### src/rtl/button_conditioner_pkg.sv
// rtl/button_conditioner_pkg.sv - shared constants and helpers for the button conditioner
package button_conditioner_pkg;

  // Defaults for a 100 MHz board clock: 500 us sample tick, ~100 ms press qualification.
  localparam int BTN_SAMPLE_CNT_MAX = 50000;
  localparam int BTN_PULSE_CNT_MAX  = 200;

  // Counter width for values 0..n-1, never narrower than one bit.
  function automatic int min1_clog2(input int n);
    return (n > 1) ? $clog2(n) : 1;
  endfunction

endpackage

### src/rtl/button_conditioner_debouncer.sv
// rtl/button_conditioner_debouncer.sv - per-bit saturating debounce counters and level compare
module debouncer
  import button_conditioner_pkg::*;
#(
  parameter int WIDTH         = 4,
  parameter int PULSE_CNT_MAX = BTN_PULSE_CNT_MAX
) (
  input  logic             clk,
  input  logic             rst_n,
  input  logic             tick,
  input  logic [WIDTH-1:0] s2,
  output logic [WIDTH-1:0] level
);

  localparam int              SAT_W   = $clog2(PULSE_CNT_MAX + 1);
  localparam logic [SAT_W-1:0] SAT_MAX = SAT_W'(PULSE_CNT_MAX);

  logic [WIDTH-1:0][SAT_W-1:0] sat_q;
  logic [WIDTH-1:0][SAT_W-1:0] sat_d;

  // Any low sample aborts the count; high samples advance on tick until saturation.
  always_comb begin
    sat_d = sat_q;
    level = '0;
    for (int i = 0; i < WIDTH; i++) begin
      if (!s2[i]) begin
        sat_d[i] = '0;
      end else if (tick && (sat_q[i] < SAT_MAX)) begin
        sat_d[i] = sat_q[i] + SAT_W'(1);
      end
      level[i] = (sat_q[i] == SAT_MAX);
    end
  end

  // Counter state register.
  always_ff @(posedge clk) begin
    if (!rst_n) begin
      sat_q <= '0;
    end else begin
      sat_q <= sat_d;
    end
  end

endmodule

### src/rtl/button_conditioner.sv
// rtl/button_conditioner.sv - synchronize, debounce and edge-detect raw pushbuttons
module button_conditioner
  import button_conditioner_pkg::*;
#(
  parameter int WIDTH          = 4,
  parameter int SAMPLE_CNT_MAX = BTN_SAMPLE_CNT_MAX,
  parameter int PULSE_CNT_MAX  = BTN_PULSE_CNT_MAX
) (
  input  logic             clk,
  input  logic             rst_n,
  input  logic [WIDTH-1:0] button_in,
  output logic [WIDTH-1:0] button_level,
  output logic [WIDTH-1:0] button_pulse
);

  localparam int               CNT_W    = min1_clog2(SAMPLE_CNT_MAX);
  localparam logic [CNT_W-1:0] CNT_LAST = CNT_W'(SAMPLE_CNT_MAX - 1);

  logic [WIDTH-1:0] s1_q, s1_d;
  logic [WIDTH-1:0] s2_q, s2_d;
  logic [CNT_W-1:0] cnt_q, cnt_d;
  logic [WIDTH-1:0] lvl_q, lvl_d;
  logic             tick;

  // Two-flop synchronizer, shared free-running sample counter and rising-edge detect.
  always_comb begin
    s1_d         = button_in;
    s2_d         = s1_q;
    tick         = (cnt_q == CNT_LAST);
    cnt_d        = tick ? '0 : cnt_q + CNT_W'(1);
    lvl_d        = button_level;
    button_pulse = button_level & ~lvl_q;
  end

  // State registers; reset discards any debounce progress.
  always_ff @(posedge clk) begin
    if (!rst_n) begin
      s1_q  <= '0;
      s2_q  <= '0;
      cnt_q <= '0;
      lvl_q <= '0;
    end else begin
      s1_q  <= s1_d;
      s2_q  <= s2_d;
      cnt_q <= cnt_d;
      lvl_q <= lvl_d;
    end
  end

  debouncer #(
    .WIDTH         (WIDTH),
    .PULSE_CNT_MAX (PULSE_CNT_MAX)
  ) u_debouncer (
    .clk   (clk),
    .rst_n (rst_n),
    .tick  (tick),
    .s2    (s2_q),
    .level (button_level)
  );

endmodule

### config.mk
export PLATFORM = asap7
export DESIGN_NAME = button_conditioner
export DESIGN_NICKNAME = d
export VERILOG_FILES = /design/src/rtl/button_conditioner_pkg.sv /design/src/rtl/button_conditioner_debouncer.sv /design/src/rtl/button_conditioner.sv
export SDC_FILE = /design/constraint.sdc
export NUM_CORES = 1
export LEC_CHECK = 0
export CORE_MARGIN = 2
export CORE_UTILIZATION = 30
export CORNER = BC
export CTS_BUF_LIST = BUFx8_ASAP7_75t_R
export DETAILED_ROUTE_END_ITERATION = 16
export DONT_BUFFER_PORTS = 1
export PLACE_DENSITY = 0.58
export SYNTH_ARGS = -nofsm -noshare
export SYNTH_HDL_FRONTEND = slang
export SYNTH_SLANG_ARGS = --single-unit
### constraint.sdc
# times in ps, capacitances in fF
create_clock -name clk -period 280 [get_ports clk]
set_input_delay 0 -clock clk [delete_from_list [all_inputs] [get_ports clk]]
set_output_delay 0 -clock clk [all_outputs]
set_load 1 [all_outputs]
### asap7_excerpts/config.mk
# Excerpt of asap7/config.mk
# A value set with ?= is a default, which the design's own settings replace.
export DONT_USE_CELLS          = *x1p*_ASAP7* *xp*_ASAP7*
export DONT_USE_CELLS          += SDF* ICG*
export MIN_ROUTING_LAYER       ?= M2
export MIN_CLK_ROUTING_LAYER   ?= M4
export MAX_ROUTING_LAYER       ?= M7
### asap7_excerpts/tech.lef
# Excerpt of asap7/lef/asap7_tech_1x_201209.lef
LAYER M2
  TYPE ROUTING ;
  DIRECTION HORIZONTAL ;
  WIDTH 0.018 ;
  PITCH 0.045 0.036 ;
END M2
LAYER M3
  TYPE ROUTING ;
  DIRECTION VERTICAL ;
  PITCH 0.036 ;
  WIDTH 0.018 ;
END M3
LAYER M4
  TYPE ROUTING ;
  DIRECTION HORIZONTAL ;
  PITCH 0.048 ;
  WIDTH 0.024 ;
END M4
LAYER M5
  TYPE ROUTING ;
  DIRECTION VERTICAL ;
  PITCH 0.048 ;
  WIDTH 0.024 ;
END M5
LAYER M6
  TYPE ROUTING ;
  DIRECTION HORIZONTAL ;
  PITCH 0.064 ;
  WIDTH 0.032 ;
END M6
LAYER M7
  TYPE ROUTING ;
  DIRECTION VERTICAL ;
  PITCH 0.064 ;
  WIDTH 0.032 ;
  TYPE ROUTING ;
  DIRECTION VERTICAL ;
END M7
# Excerpt of asap7/lef/asap7sc7p5t_28_R_1x_220121a.lef
SITE asap7sc7p5t
  CLASS CORE ;
  SIZE 0.054 BY 0.270 ;
END asap7sc7p5t
### asap7_excerpts/setRC.tcl
# Excerpt of asap7/setRC.tcl
# Resistance in kohm and capacitance in fF, per um of wire. Final timing uses extracted values instead.
set_layer_rc -layer M2 -resistance 4.62311E-02 -capacitance 1.84542E-01
set_layer_rc -layer M3 -resistance 3.63251E-02 -capacitance 1.53955E-01
set_layer_rc -layer M4 -resistance 2.03083E-02 -capacitance 1.89434E-01
set_layer_rc -layer M5 -resistance 1.93005E-02 -capacitance 1.71593E-01
set_layer_rc -layer M6 -resistance 1.18619E-02 -capacitance 1.76146E-01
set_layer_rc -layer M7 -resistance 1.25311E-02 -capacitance 1.47030E-01
set_wire_rc -signal -resistance 3.23151E-02 -capacitance 1.73323E-01
set_wire_rc -clock -resistance 5.13971E-02 -capacitance 1.44549E-01
### asap7_excerpts/cells.lib
/* Parts of the Liberty data used for synthesis and timing (excerpt, values as in the source). It
   holds, for a selection of cell families, the type with the most total area after synthesis of the
   first run. Some cells of the worst setup path after synthesis of the first run are included. Some
   of that path's arcs have their delay table, in full. The other tables are samples, cut to their
   first index points. All files have the units and conditions of the first. Everything else is left
   out. */
/* asap7/lib/NLDM/asap7sc7p5t_INVBUF_RVT_FF_nldm_220122.lib.gz */
library (asap7sc7p5t_INVBUF_RVT_FF_nldm_211120) {
  delay_model : table_lookup;
  capacitive_load_unit (1,ff);
  leakage_power_unit : "1pW";
  time_unit : "1ps";
  voltage_unit : "1V";
  input_threshold_pct_fall : 50;
  input_threshold_pct_rise : 50;
  nom_temperature : 0;
  nom_voltage : 0.77;
  output_threshold_pct_fall : 50;
  output_threshold_pct_rise : 50;
  slew_lower_threshold_pct_fall : 10;
  slew_lower_threshold_pct_rise : 10;
  slew_upper_threshold_pct_fall : 90;
  slew_upper_threshold_pct_rise : 90;
  operating_conditions (PVT_0P77V_0C) {
    process : 1;
    temperature : 0;
    voltage : 0.77;
  }
  lu_table_template (delay_template_7x7_x1) {
    variable_1 : input_net_transition;
    variable_2 : total_output_net_capacitance;
  }
  cell (BUFx6f_ASAP7_75t_R) {
    area : 0.1458;
    pin (Y) {
      direction : output;
      function : "A";
      max_capacitance : 184.32;
      timing () {
        related_pin : "A";
        timing_sense : positive_unate;
        timing_type : combinational;
        cell_fall (delay_template_7x7_x1) {
          index_1 ("5, 10, 20, 40, 80, 160, 320");
          index_2 ("2.88, 5.76, 11.52, 23.04, 46.08, 92.16, 184.32");
          values ( \
            "11.6621, 13.293, 16.0337, 20.8956, 30.1405, 48.369, 84.7359", \
            "13.3651, 14.9841, 17.745, 22.5971, 31.841, 50.0699, 86.4332", \
            "16.4406, 18.0847, 20.795, 25.6444, 34.9128, 53.1437, 89.5148", \
            "20.8547, 22.59, 25.426, 30.38, 39.6808, 57.9089, 94.2168", \
            "27.0463, 28.9333, 31.9833, 37.1106, 46.4456, 64.7215, 101.006", \
            "35.7222, 37.8226, 41.1084, 46.4533, 55.8543, 74.0139, 110.301", \
            "48.2373, 50.5824, 54.2681, 60.1279, 69.7688, 87.9994, 124.265" \
          );
        }
      }
    }
    pin (A) {
      direction : input;
      capacitance : 1.33316;
    }
  }
}
/* asap7/lib/NLDM/asap7sc7p5t_OA_RVT_FF_nldm_211120.lib.gz */
library (asap7sc7p5t_OA_RVT_FF_nldm_211120) {
  power_lut_template (power_template_7x7_x1) {
    variable_1 : input_transition_time;
    variable_2 : total_output_net_capacitance;
  }
  cell (OAI21x1_ASAP7_75t_R) {
    area : 0.11664;
    leakage_power () {
      value : 91.5746;
    }
    pin (Y) {
      direction : output;
      function : "(!A1 * !A2) + (!B)";
      max_capacitance : 46.08;
      internal_power () {
        related_pin : "B";
        when : "(!A1 * A2)";
        rise_power (power_template_7x7_x1) {
          index_1 ("5, 10");
          index_2 ("0.72, 1.44, 2.88");
          values ( \
            "0.448331, 0.457, 0.469057", \
            "0.437945, 0.443176, 0.454229" \
          );
        }
      }
    }
    pin (A1) {
      direction : input;
      capacitance : 1.23921;
    }
    pin (A2) {
      direction : input;
      capacitance : 1.07892;
    }
    pin (B) {
      direction : input;
      capacitance : 1.37889;
    }
  }
}
/* asap7/lib/NLDM/asap7sc7p5t_SIMPLE_RVT_FF_nldm_211120.lib.gz */
library (asap7sc7p5t_SIMPLE_RVT_FF_nldm_250407) {
  lu_table_template (delay_template_7x7) {
    variable_1 : input_net_transition;
    variable_2 : total_output_net_capacitance;
  }
  cell (AND3x1_ASAP7_75t_R) {
    area : 0.08748;
    cell_leakage_power : 64.4823;
    leakage_power () {
      value : 64.4823;
    }
    pin (Y) {
      direction : output;
      function : "(A * B * C)";
      max_capacitance : 46.08;
    }
    pin (A) {
      direction : input;
      capacitance : 0.653322;
    }
    pin (B) {
      direction : input;
      capacitance : 0.612447;
    }
    pin (C) {
      direction : input;
      capacitance : 0.645417;
    }
  }
  cell (OR3x1_ASAP7_75t_R) {
    area : 0.08748;
    pin (Y) {
      direction : output;
      function : "(A) + (B) + (C)";
      max_capacitance : 46.08;
      timing () {
        related_pin : "C";
        timing_sense : positive_unate;
        timing_type : combinational;
        cell_fall (delay_template_7x7) {
          index_1 ("5, 10, 20, 40, 80, 160, 320");
          index_2 ("0.72, 1.44, 2.88, 5.76, 11.52, 23.04, 46.08");
          values ( \
            "19.7481, 22.3152, 26.5745, 33.9556, 47.627, 74.3527, 127.546", \
            "20.6325, 23.1986, 27.4568, 34.8433, 48.5186, 75.2448, 128.466", \
            "22.3352, 24.8895, 29.1497, 36.5426, 50.231, 76.9363, 130.167", \
            "24.8863, 27.5249, 31.9081, 39.4055, 53.1461, 79.8719, 133.097", \
            "28.8688, 31.6153, 36.1276, 43.787, 57.6517, 84.5071, 137.781", \
            "35.5537, 38.5003, 43.2339, 51.0964, 65.1403, 92.0723, 145.468", \
            "46.9844, 50.262, 55.4162, 63.687, 78.1133, 105.19, 158.615" \
          );
        }
      }
    }
    pin (A) {
      direction : input;
      capacitance : 0.653695;
    }
    pin (B) {
      direction : input;
      capacitance : 0.613187;
    }
    pin (C) {
      direction : input;
      capacitance : 0.646268;
    }
  }
}
/* asap7/lib/NLDM/asap7sc7p5t_SEQ_RVT_FF_nldm_220123.lib */
library (asap7sc7p5t_SEQ_RVT_FF_nldm_220123) {
  power_lut_template (passive_power_template_7x1) {
    variable_1 : input_transition_time;
  }
  cell (DFFHQNx1_ASAP7_75t_R) {
    area : 0.2916;
    leakage_power () {
      value : 150.698;
    }
    pin (QN) {
      direction : output;
      function : "IQN";
      max_capacitance : 46.08;
    }
    pin (CLK) {
      direction : input;
      capacitance : 0.52201;
      internal_power () {
        when : "(!D * !QN)";
        fall_power (passive_power_template_7x1) {
          index_1 ("5, 10");
          values ( \
            "0.729938, 0.724046" \
          );
        }
      }
    }
    pin (D) {
      direction : input;
      capacitance : 0.62135;
    }
    ff (IQN,IQNN) {
      clocked_on : "CLK";
      next_state : "!D";
    }
  }
}
**Word-level counts from Yosys, hierarchy flattened**

Cells that the tools add are included.

- Bits in registers: 60
- Bits in latches: 0
- Memory bits (writable): 0
- ROM bits: 0
- Bits of input ports: 6
- Output and inout bits: 8
- Memories kept: 0

- Add/subtract/negate cells: 5
- Multiply operators: 0
- Div/mod/pow operators: 0
- Order comparisons: 4
- Equal/unequal tests: 5
- Shifts and indexed selects: 0
- Multiplexer cells: 0
- Bitwise logic cells: 3
- Reductions and logical operators: 9

Operators with widths:

| kind | count |
|---|---|
| adder 8 x 1 -> 8 bit, second input constant | 4 |
| == test 8 bit, second input constant | 4 |
| < comparator 8 bit, second input constant | 4 |
| adder 16 x 1 -> 16 bit, second input constant | 1 |
| == test 16 bit, second input constant | 1 |
| AND reduction 2 bit | 4 |
| bitwise AND 4 bit | 1 |
| logical AND 1 bit | 4 |
| NOT 4 bit | 1 |
| OR reduction 2 bit | 1 |
| NOT 1 bit | 1 |

**Longest topological paths before layout**

Gate-level depths: netlist of the first run.

- Word-level depth: 2
- Gate-level depth with buffers: 7
- Mapped depth without buffers: 5

**Cells and area by module**

A second synthesis of the first run with hierarchy kept.

- Cells, all modules: 285
- Area, all modules: 39.439 um^2

Modules (own cells, without submodules):

| module | instances | cells an instance | area an instance (um^2) | sequential area each (um^2) |
|---|---|---|---|---|
| debouncer | 1 | 169 | 23.109 | 9.331 |
| button_conditioner | 1 | 116 | 16.330 | 8.165 |

**Worst setup path before layout of the first run**

OpenSTA, ideal clock, no wires.

- Path type: reg-to-reg
- Start point: register cnt_q[0]
- End point: register u_debouncer.sat_q[22] (netlist bit)
- Setup time: 14.4 ps
- Data arrival time: 209.9 ps
- Data required time: 265.6 ps
- Setup slack: 55.7 ps
- Cell stages (with the launch flop): 7
- Buffers on the path: 1
- Period minus slack after synthesis: 224.3 ps
- Path through: DFFHQNx1 OR4x2 OR5x1 OR3x1 BUFx6f OR5x1 OAI21x1

- Longest elaborated chain between the ends: 2

RTL lines:

| item | RTL line | source |
|---|---|---|
| start: declaration | button_conditioner.sv:21 | `logic [CNT_W-1:0] cnt_q, cnt_d;` |
| start signal: assignment | button_conditioner.sv:45 | `cnt_q <= cnt_d;` |
| == test 16 bit | button_conditioner.sv:29 | `tick = (cnt_q == CNT_LAST);` |
| logical AND 1 bit | button_conditioner_debouncer.sv:28 | `end else if (tick && (sat_q[i] < SAT_MAX)) begin` |
| end signal: assignment | button_conditioner_debouncer.sv:40 | `sat_q <= sat_d;` |
| end: declaration | button_conditioner_debouncer.sv:18 | `logic [WIDTH-1:0][SAT_W-1:0] sat_q;` |

Every way passes these cells.
A chain may end at the register's enable or synchronous reset.

**Final worst setup path of the first run**

Same ends and word-level chain as after synthesis.

**Use of the excerpt's cells after synthesis of the first run**

Instances and area:

| cell | count | total area (um^2) |
|---|---|---|
| DFFHQNx1 | 60 | 17.496 |
| OAI21x1 | 19 | 2.216 |
| AND3x1 | 24 | 2.100 |
| OR3x1 | 14 | 1.225 |
| BUFx6f | 1 | 0.146 |
| other types (21) | 175 | 16.563 |
| total | 293 | 39.745 |

**Worst setup path after synthesis of the first run, arc by arc**

OpenSTA, ideal clock, no wires.

- Path type: reg-to-reg
- Launch clock arrival: 0.0 ps

Arc by arc:

| cell | arc | edges | input slew (ps) | fanout | output load (fF) | cell delay (ps) |
|---|---|---|---|---|---|---|
| DFFHQNx1 | CLK->QN | rise->fall | 0.0 | 6 | 4.65 | 45.5 |
| OR4x2 | A->Y | fall->fall | 33.0 | 7 | 4.44 | 41.3 |
| OR5x1 | E->Y | fall->fall | 20.1 | 3 | 1.87 | 38.5 |
| OR3x1 | C->Y | fall->fall | 17.7 | 2 | 1.94 | 26.0 |
| BUFx6f | A->Y | fall->fall | 14.6 | 10 | 9.74 | 18.3 |
| OR5x1 | C->Y | fall->fall | 11.8 | 1 | 1.38 | 33.9 |
| OAI21x1 | B->Y | fall->rise | 15.0 | 1 | 0.62 | 6.4 |

- Data arrival time: 209.9 ps
- Data required time: 265.6 ps
- Setup slack: 55.7 ps

==> flow_summary.ini, run 1 <==
[placed_design]
place_hpwl_microns = 468
pre_cts_ws_ps = 32.3
place.gp.congestion = 0.525
io_buffer_count = 0

[detailed_routing]
ant_nets = 0
vias = 2547
via_per_inst = 6.32
drt_first_pass_iters = 3
drc = 0
wl_per_cell_microns = 1.65
drtIter0Drc = 64
drt_wl_total_microns = 666

[timing]
timing.setup.tns_ps = 0
fin_ws_ps = 32.1
finalCritPeriodShare_pct = 88.5
clock_skew_ps = 2.49
hold_viol = 0
min_period_ps = 248
setup_viol = 0
grt_setup_unrepaired = false
tightest_slew_ps = 83.2
max_slew_margin_pct = 74.0
fmax_ghz = 4.03
report.final.slew_viol_count = 0

[synth]
yosysTopAreaCell = DFFHQNx1
syn-cell-area_sq_um = 39.7
netlist.area_leader.share_pct = 44.0
syn-num-nets = 299
ys_warn_count = 1
synth_cell_types = 26
avgSynthCellArea_sq_um = 0.136
synthMostInstantiatedCell = DFFHQNx1
ys_seq_elements = 60
synth_cells = 293
synthArstFlopShare_pct = 0
ys_seq_area_share_pct = 44.0
synth.area.top_cells = DFFHQNx1, OAI21x1, AND3x1
yosys-top-cells-count = DFFHQNx1, INVx1, AND3x1
synth-main-ff-cell = DFFHQNx1

[setup_path]
start_kind = register
r2r_slack_ps = 32
rr_worst_depth = 5
crit_fanout = 11
timing.rr.start = cnt_q[0]$_SDFF_PP0_
worst_ep_arrival_time_ps = 278
critPathCaptureType = register
timing.setup.critical_path_class = register to register
required_ps = 310
r2r_end = u_debouncer.sat_q[22]$_SDFFE_PN0P_

[final_layout]
fin_nets = 320
syn_to_final_growth_pct = 13.4
antenna_cells = 0
layout-drive-gt1-share_pct = 30.4

[floorplanning]
core_region_area_sq_um = 130
die_w_microns = 15.5
dieHeight_microns = 15.5
die-area_sq_um = 241
io_pins = 14
start_util_pct = 30.6
placementRows = 42

[pwr]
peakVddDrop_v = 0.00329
power_mw = 0.655
power_density_nw_per_um2 = 14500
leakage_nw = 26.2

[clocking]
cts_resized = 0
cts_tree = done
cts-root-buf = BUFx8
clkSlewWorstSetupHoldPaths_ps = 12
cts_inserted_buffers = 9
postCtsSetupRepairBufs = 0
cts_max_level = 3
cts_num_sinks = 60
clock_path_buffers = 2
clock_latency_ps = 41

[grt]
grt_max_degree = 18
grt_remaining_overflow = 0
grt_pass1_wl_microns = 1130
grt_usage_pct = 3.60
grt_pass1_vias = 2467

[hold_path]
hold_path_depth = 3
hp-class = primary input to register
whs_endpoint = cnt_q[2]$_SDFF_PP0_
hp-start = rst_n

[flow_run]
max_cap_viol_count = 0

[status]
status = finished, final reports clean
==> flip-flops by register name (all words and copies together) (netlist names) <==
signal and count:
s2_q 4, lvl_q 4, cnt_q 16, u_debouncer.sat_q 32, s1_q 4
==> kinds of logic after synthesis <==
kind of cell	Yosys count	synth area share (%)
AOI/OAI and AO/OA	44	12.8
buffers and inverters	35	4.70
DFF	60	44.0
and+or+nand+nor	145	34.8
xor gates and xnor gates	9	3.63
==> where the power goes <==
group	internal (mW)	leakage, nW	switching, mW	total (mW)
clock network	0.161	1.84	0.146	0.307
registers	0.327	9.86	0.00322	0.330
logic	0.00945	14.5	0.00840	0.0179
total	0.497	26.2	0.158	0.655
==> final cells by class <==
type                       count  area, sq um
fill                         612         84.8
multi-input combinational    198         20.4
sequential                    60         17.5
tap                           84         2.45
clock buffer                   9         1.57
timing repair buffer          19         1.39
inverter                      26         1.14
clock inverter                 7        0.627
==> worst max-delay path, cell delays in order, from the launching register on <==
cell and delay (ps):
DFFHQNx1 51, OR4x2 44, OR5x1 40, OR3x1 50, OR5x1 42, OAI21x1 7
==> metrics by stage <==
stage | area [sq um] | utilization, % | hold WS (ps) | cells
final | 45.1 | 34.7 | 4.06 | 403
after global routing | 45.1 | 34.7 | 6.01 | 403
after CTS | 45.1 | 34.7 | 4.25 | 403
after detailed placement | 41.5 | 31.9 | 2.37 | 368
after global placement | 41.5 | 31.9 | 2.36 | 368
after floorplan | 39.7 | - | 2.15 | 293
==> layout by cell type (no fill, tap or decap), drive strengths merged <==
| cell | synthesis | layout |
|---|---|---|
| AOI21 | 4 | 4 |
| OR2 | 10 | 10 |
| NOR3 | 3 | 3 |
| AOI211 | 3 | 3 |
| AND4 | 11 | 11 |
| BUF | 9 | 28 |
| OA21 | 5 | 5 |
| NAND2 | 14 | 14 |
| NAND3 | 2 | 2 |
| XOR2 | 3 | 3 |
| INV | 26 | 33 |
| AND5 | 2 | 2 |
| OA211 | 8 | 8 |
| OR5 | 7 | 7 |
| OR3 | 14 | 14 |
| AND3 | 24 | 24 |
| XNOR2 | 6 | 6 |
| AO21 | 5 | 5 |
| NOR2 | 18 | 18 |
| AND2 | 22 | 22 |
| OR4 | 18 | 18 |
| DFFHQN | 60 | 60 |
| OAI21 | 19 | 19 |
==> worst max path at each step <==
stage          slack (ps)                start  cells past startpoint                            endpoint
6_report               32  cnt_q[0]$_SDFF_PP0_                      5  u_debouncer.sat_q[22]$_SDFFE_PN0P_
5_1_grt                25  cnt_q[0]$_SDFF_PP0_                      5  u_debouncer.sat_q[22]$_SDFFE_PN0P_
4_1_cts                32  cnt_q[0]$_SDFF_PP0_                      5  u_debouncer.sat_q[22]$_SDFFE_PN0P_
3_5_place_dp           32  cnt_q[0]$_SDFF_PP0_                      5  u_debouncer.sat_q[22]$_SDFFE_PN0P_
3_3_place_gp           37  cnt_q[0]$_SDFF_PP0_                      5  u_debouncer.sat_q[22]$_SDFFE_PN0P_
2_1_floorplan          56  cnt_q[0]$_SDFF_PP0_                      6  u_debouncer.sat_q[22]$_SDFFE_PN0P_
==> repair_timing <==
action | in CTS | in global routing
hold buffers | 19 | 0
endpoints found under the hold margin | 37 | 0
endpoints found under the setup margin | 0 | 0
==> routing by layer <==
layer	track usage [%]	vias to the layer above	wire, microns
M1	-	1072	-
M2	8.19	1400	306
M3	6.58	53	313
M4	1.07	22	22
M5	1.77	0	23
M6	0	0	0
M7	0	-	0
Power figures use the tool's default switching activity.
==> run 2: changes to the inputs <==
--- a/config.mk
+++ b/config.mk
@@ -5,13 +5,15 @@
 export SDC_FILE = /design/constraint.sdc
 export NUM_CORES = 1
 export LEC_CHECK = 0
+export CELL_PAD_IN_SITES_DETAIL_PLACEMENT = 1
+export CELL_PAD_IN_SITES_GLOBAL_PLACEMENT = 1
 export CORE_MARGIN = 2
 export CORE_UTILIZATION = 30
 export CORNER = BC
 export CTS_BUF_LIST = BUFx8_ASAP7_75t_R
 export DETAILED_ROUTE_END_ITERATION = 16
 export DONT_BUFFER_PORTS = 1
-export PLACE_DENSITY = 0.58
+export PLACE_DENSITY = 0.66
 export SYNTH_ARGS = -nofsm -noshare
 export SYNTH_HDL_FRONTEND = slang
 export SYNTH_SLANG_ARGS = --single-unit
==> run 2 against run 1 <==
Die area unchanged. Critical endpoint unchanged. Clock power shrank 6%. Design area decreased by 0.36%. Utilization shrank 0.12 points. First-iteration DRC count rose by 41%.
==> flow_summary.ini, run 2 (synthesis results as in run 1) <==
[status]
status = finished, final reports clean

[grt]
grt_pass1_wl_microns = 1210
grt_usage_pct = 3.89
grt_max_degree = 18
grt_pass1_vias = 2570
grt_remaining_overflow = 0

[detailed_routing]
wl_m4_microns = 36
vias = 2551
drc = 0
ant_nets = 0
via_per_inst = 6.33
drtIter0Drc = 90
drt-m2-wl_microns = 328
m3_length_microns = 351
drt_first_pass_iters = 4
drt_wl_total_microns = 733
wl_per_cell_microns = 1.82

[clocking]
clkSlewWorstSetupHoldPaths_ps = 10
cts_num_sinks = 60
cts_resized = 0
cts_inserted_buffers = 9
cts_tree = done
cts-root-buf = BUFx8
clock_latency_ps = 41
cts_max_level = 3
clock_path_buffers = 2

[pwr]
leakage_nw = 26.1
power_density_nw_per_um2 = 14200
peakVddDrop_v = 0.00352

[final_layout]
largest_reg_flops = 32
layout-drive-gt1-share_pct = 29.2
antenna_cells = 0
syn_to_final_growth_pct = 12.9
fin_nets = 320
n_fill_cell = 724
reg_top3 = u_debouncer.sat_q x32, cnt_q x16
layout_common_cells = DFFHQNx1, INVx1, AND3x1
regMostFlops = u_debouncer.sat_q
layoutNonFillerInstCount = 403
utilization_pct = 34.6
final_common_cell = DFFHQNx1

[placed_design]
io_buffer_count = 0
pre_cts_ws_ps = 33.8
place_hpwl_microns = 507
place.gp.congestion = 0.544
place_inst = 368

[floorplanning]
start_util_pct = 30.6
die-area_sq_um = 241
io_pins = 14
core_region_area_sq_um = 130
die_w_microns = 15.5
placementRows = 42
dieHeight_microns = 15.5

[timing]
finalCritPeriodShare_pct = 87.8
clock_skew_ps = 2.73
grt_setup_unrepaired = false
fmax_ghz = 4.07
max_slew_margin_pct = 73.5
hold_viol = 0
setup_viol = 0
timing.setup.tns_ps = 0
fin_ws_ps = 34.3
min_period_ps = 246
tightest_slew_ps = 84.8
report.final.slew_viol_count = 0

[flow_run]
max_cap_viol_count = 0

[setup_path]
start_kind = register
timing.critical_path.slowest_cell_delay_ps = 50
crit_fanout = 11
required_ps = 309
worst_ep_arrival_time_ps = 275
crit_path_top_delay_cell = DFFHQNx1
crit_chain = OR4x2 > OR5x1 > OR3x1 > OR5x1 > OAI21x1
critPathCaptureType = register
timing.setup.critical_path_class = register to register
crit_top_cell = OR5x1
r2r_slack_ps = 34

[hold_path]
hp-class = primary input to register
==> run 2: cell type report <==
| cell class | instances | area, sq um | area share, % |
|---|---|---|---|
| multi-input cells | 198 | 20.4 | 45.4 |
| clock inverters | 6 | 0.292 | 0.650 |
| well taps | 84 | 2.45 | 5.46 |
| inverters | 26 | 1.14 | 2.53 |
| repair buffers | 19 | 1.39 | 3.09 |
| clock buffers | 10 | 1.75 | 3.90 |
| flip-flops and latches | 60 | 17.5 | 39.0 |
==> run 2: report_power, final <==
| part | switching [mW] | internal, mW | leakage, nW |
|---|---|---|---|
| Combinational | 0.00865 | 0.00901 | 14.5 |
| Clock | 0.122 | 0.166 | 1.65 |
| Sequential | 0.00315 | 0.327 | 9.86 |
==> run 2: metal layers <==
layer,track usage (%),part of all wire (%)
M6,0,0
M7,0,0
M5,1.29,2.2
M3,7.55,48
M2,8.32,45
M4,1.81,4.9
==> run 2: stage by stage <==
stage	cell area [sq um]	hold WS (ps)	total power, mW
5_1_grt	44.9	6.76	0.653
6_report	44.9	5.90	0.636
2_1_floorplan	39.7	2.15	0.351
3_5_place_dp	41.5	2.38	0.350
4_1_cts	44.9	5.39	0.643
3_3_place_gp	41.5	2.37	0.350
==> run 2: path summary, 6_finish.rpt <==
path                            cells after the start           startpoint                                 end
worst min register to register                      1   s1_q[3]$_SDFF_PN0_                  s2_q[3]$_SDFF_PN0_
worst max-delay path                                5  cnt_q[0]$_SDFF_PP0_  u_debouncer.sat_q[22]$_SDFFE_PN0P_
worst min-delay path                                3                rst_n                cnt_q[13]$_SDFF_PP0_
worst max register to register                      5  cnt_q[0]$_SDFF_PP0_  u_debouncer.sat_q[22]$_SDFFE_PN0P_
==> run 2: timing repair <==
action                    4_1_cts  5_1_grt
hold endpoints to repair       37        0
setup buffers                   0        0
hold buffers                   19        0
==> run 2: critical path: cells and delay by family, from the launching register on <==
| family | cells | cell delay [ps] |
|---|---|---|
| flops | 1 | 50 |
| compound gates | 1 | 7 |
| simple gates | 4 | 175 |
==> run 3: changes to the inputs <==
--- a/config.mk
+++ b/config.mk
@@ -13,7 +13,7 @@
 export CTS_BUF_LIST = BUFx8_ASAP7_75t_R
 export DETAILED_ROUTE_END_ITERATION = 16
 export DONT_BUFFER_PORTS = 1
-export PLACE_DENSITY = 0.66
+export PLACE_DENSITY = 0.5
 export SYNTH_ARGS = -nofsm -noshare
 export SYNTH_HDL_FRONTEND = slang
 export SYNTH_SLANG_ARGS = --single-unit
==> run 3 against run 2 <==
Sequential share of layout area down 0.28 points. Highest routed layer unchanged. Combinational power down 3%. Global-route usage up 0.22 points. Sequential cell count unchanged. Sequential power about the same. Clock power up 13%. Utilization up 0.25 points. Die area unchanged. Clock skew down 0.19 ps. Register-to-register slack worse by 2 ps. Hold slack worse by 1.8 ps.
==> flow_summary.ini, run 3 (synthesis results as in run 1) <==
[status]
status = finished, final reports clean

[timing]
hold_viol = 0
clock_skew_ps = 2.54
fmax_ghz = 4.04
grt_setup_unrepaired = false
min_period_ps = 247
setup_viol = 0
finalCritPeriodShare_pct = 88.3
tightest_slew_ps = 76.4
timing.setup.tns_ps = 0
max_slew_margin_pct = 76.1
report.final.slew_viol_count = 0

[grt]
grt_max_degree = 18
grt_pass1_wl_microns = 1260
grt_pass1_vias = 2508
grt_remaining_overflow = 0
grt_usage_pct = 4.12

[final_layout]
antenna_cells = 0
final_common_cell = DFFHQNx1
layout_common_cells = DFFHQNx1, INVx1, AND3x1
fin_nets = 320
syn_to_final_growth_pct = 13.8
utilization_pct = 34.8
layout-drive-gt1-share_pct = 30.4
regMostFlops = u_debouncer.sat_q
largest_reg_flops = 32
reg_top3 = u_debouncer.sat_q x32, cnt_q x16

[detailed_routing]
ant_nets = 0
drtIter0Drc = 72
drt_wl_total_microns = 746
drt-m2-wl_microns = 346
wl_m4_microns = 31
wl_per_cell_microns = 1.85
drc = 0
topRoutingLayerUsed = M5
via_per_inst = 6.26
m3_length_microns = 349
drt_first_pass_iters = 2
vias = 2523

[pwr]
power_frac_clock_pct = 48.4
p_switching_mw = 0.139
power_mw = 0.674
power_density_nw_per_um2 = 14900
share_comb_of_total_power_pct = 2.6
peakVddDrop_v = 0.00426
leakage_nw = 26.4
p_int_mw = 0.534
p_sw_share_pct = 20.7
seq_power_share_pct = 49.0

[clocking]
clock_path_buffers = 2
cts_tree = done
cts-root-buf = BUFx8
clkSlewWorstSetupHoldPaths_ps = 10
cts_max_level = 3
cts_inserted_buffers = 9
cts_num_sinks = 60
postCtsSetupRepairBufs = 0
clock_latency_ps = 41

[setup_path]
start_kind = register
r2r_slack_ps = 33
crit_fanout = 11
required_ps = 309
timing.setup.critical_path_class = register to register
critPathCaptureType = register
timing.rr.start = cnt_q[0]$_SDFF_PP0_
r2r_end = u_debouncer.sat_q[22]$_SDFFE_PN0P_
rr_worst_depth = 5
worst_ep_arrival_time_ps = 276

[floorplanning]
placementRows = 42
dieHeight_microns = 15.5
die_w_microns = 15.5
die-area_sq_um = 241
core_region_area_sq_um = 130
start_util_pct = 30.6
io_pins = 14

[hold_path]
whs_endpoint = cnt_q[2]$_SDFF_PP0_
hp-class = primary input to register
hp-start = rst_n
hold_path_depth = 3

[placed_design]
io_buffer_count = 0
place.gp.congestion = 0.520
place_hpwl_microns = 528

[flow_run]
max_cap_viol_count = 0
-- run 3: power by group through the flow --
stage / Combinational (mW) / Sequential (mW) / Clock, mW
after floorplan: 0.0112 / 0.340 / 0
after global placement: 0.0104 / 0.340 / 0
after detailed placement: 0.0103 / 0.340 / 0
after CTS: 0.0174 / 0.330 / 0.333
after global routing: 0.0183 / 0.331 / 0.343
final: 0.0172 / 0.330 / 0.326
-- run 3: layer usage --
metal / GRT usage [%] / vias up
M1: - / 1072
M2: 9.54 / 1378
M3: 7.40 / 57
M4: 1.91 / 16
M5: 1.31 / 0
M6: 0 / 0
M7: 0 / -
-- run 3: repair_timing --
action / in CTS / in global routing
hold endpoints to repair: 37 / 0
gates resized for setup: 0 / 0
hold buffers: 19 / 0
endpoints found under the setup margin: 0 / 0
-- run 3: metrics by stage --
step	instances	hold slack [ps]	setup WS [ps]	instance area [sq um]
after floorplan	293	2.15	55.7	39.7
final	403	4.11	32.7	45.2
after detailed placement	368	2.38	30.7	41.5
after CTS	403	2.91	30.9	45.2
after global placement	368	2.30	34.7	41.5
after global routing	403	4.70	23.5	45.2
-- run 3: layout make-up --
type | instances | area, sq um
Fill cell | 711 | 84.6
Multi-Input combinational cell | 198 | 20.4
Sequential cell | 60 | 17.5
Tap cell | 84 | 2.45
Clock buffer | 12 | 2.10
Timing Repair Buffer | 19 | 1.39
Inverter | 26 | 1.14
Clock inverter | 4 | 0.262
-- run 3: worst max-delay path by stage --
stage	startpoint	to	slack (ps)	cells past startpoint
floorplan	cnt_q[0]$_SDFF_PP0_	u_debouncer.sat_q[22]$_SDFFE_PN0P_	56	6
global route	cnt_q[0]$_SDFF_PP0_	u_debouncer.sat_q[22]$_SDFFE_PN0P_	24	5
detailed placement	cnt_q[0]$_SDFF_PP0_	u_debouncer.sat_q[22]$_SDFFE_PN0P_	31	5
finish	cnt_q[0]$_SDFF_PP0_	u_debouncer.sat_q[22]$_SDFFE_PN0P_	33	5
CTS	cnt_q[0]$_SDFF_PP0_	u_debouncer.sat_q[22]$_SDFFE_PN0P_	31	5
global placement	cnt_q[0]$_SDFF_PP0_	u_debouncer.sat_q[22]$_SDFFE_PN0P_	35	5
-- run 3: worst max-delay path, stage by stage (launching register included) --
cell and delay [ps]:
DFFHQNx1 50, OR4x2 44, OR5x1 41, OR3x1 50, OR5x1 42, OAI21x1 7
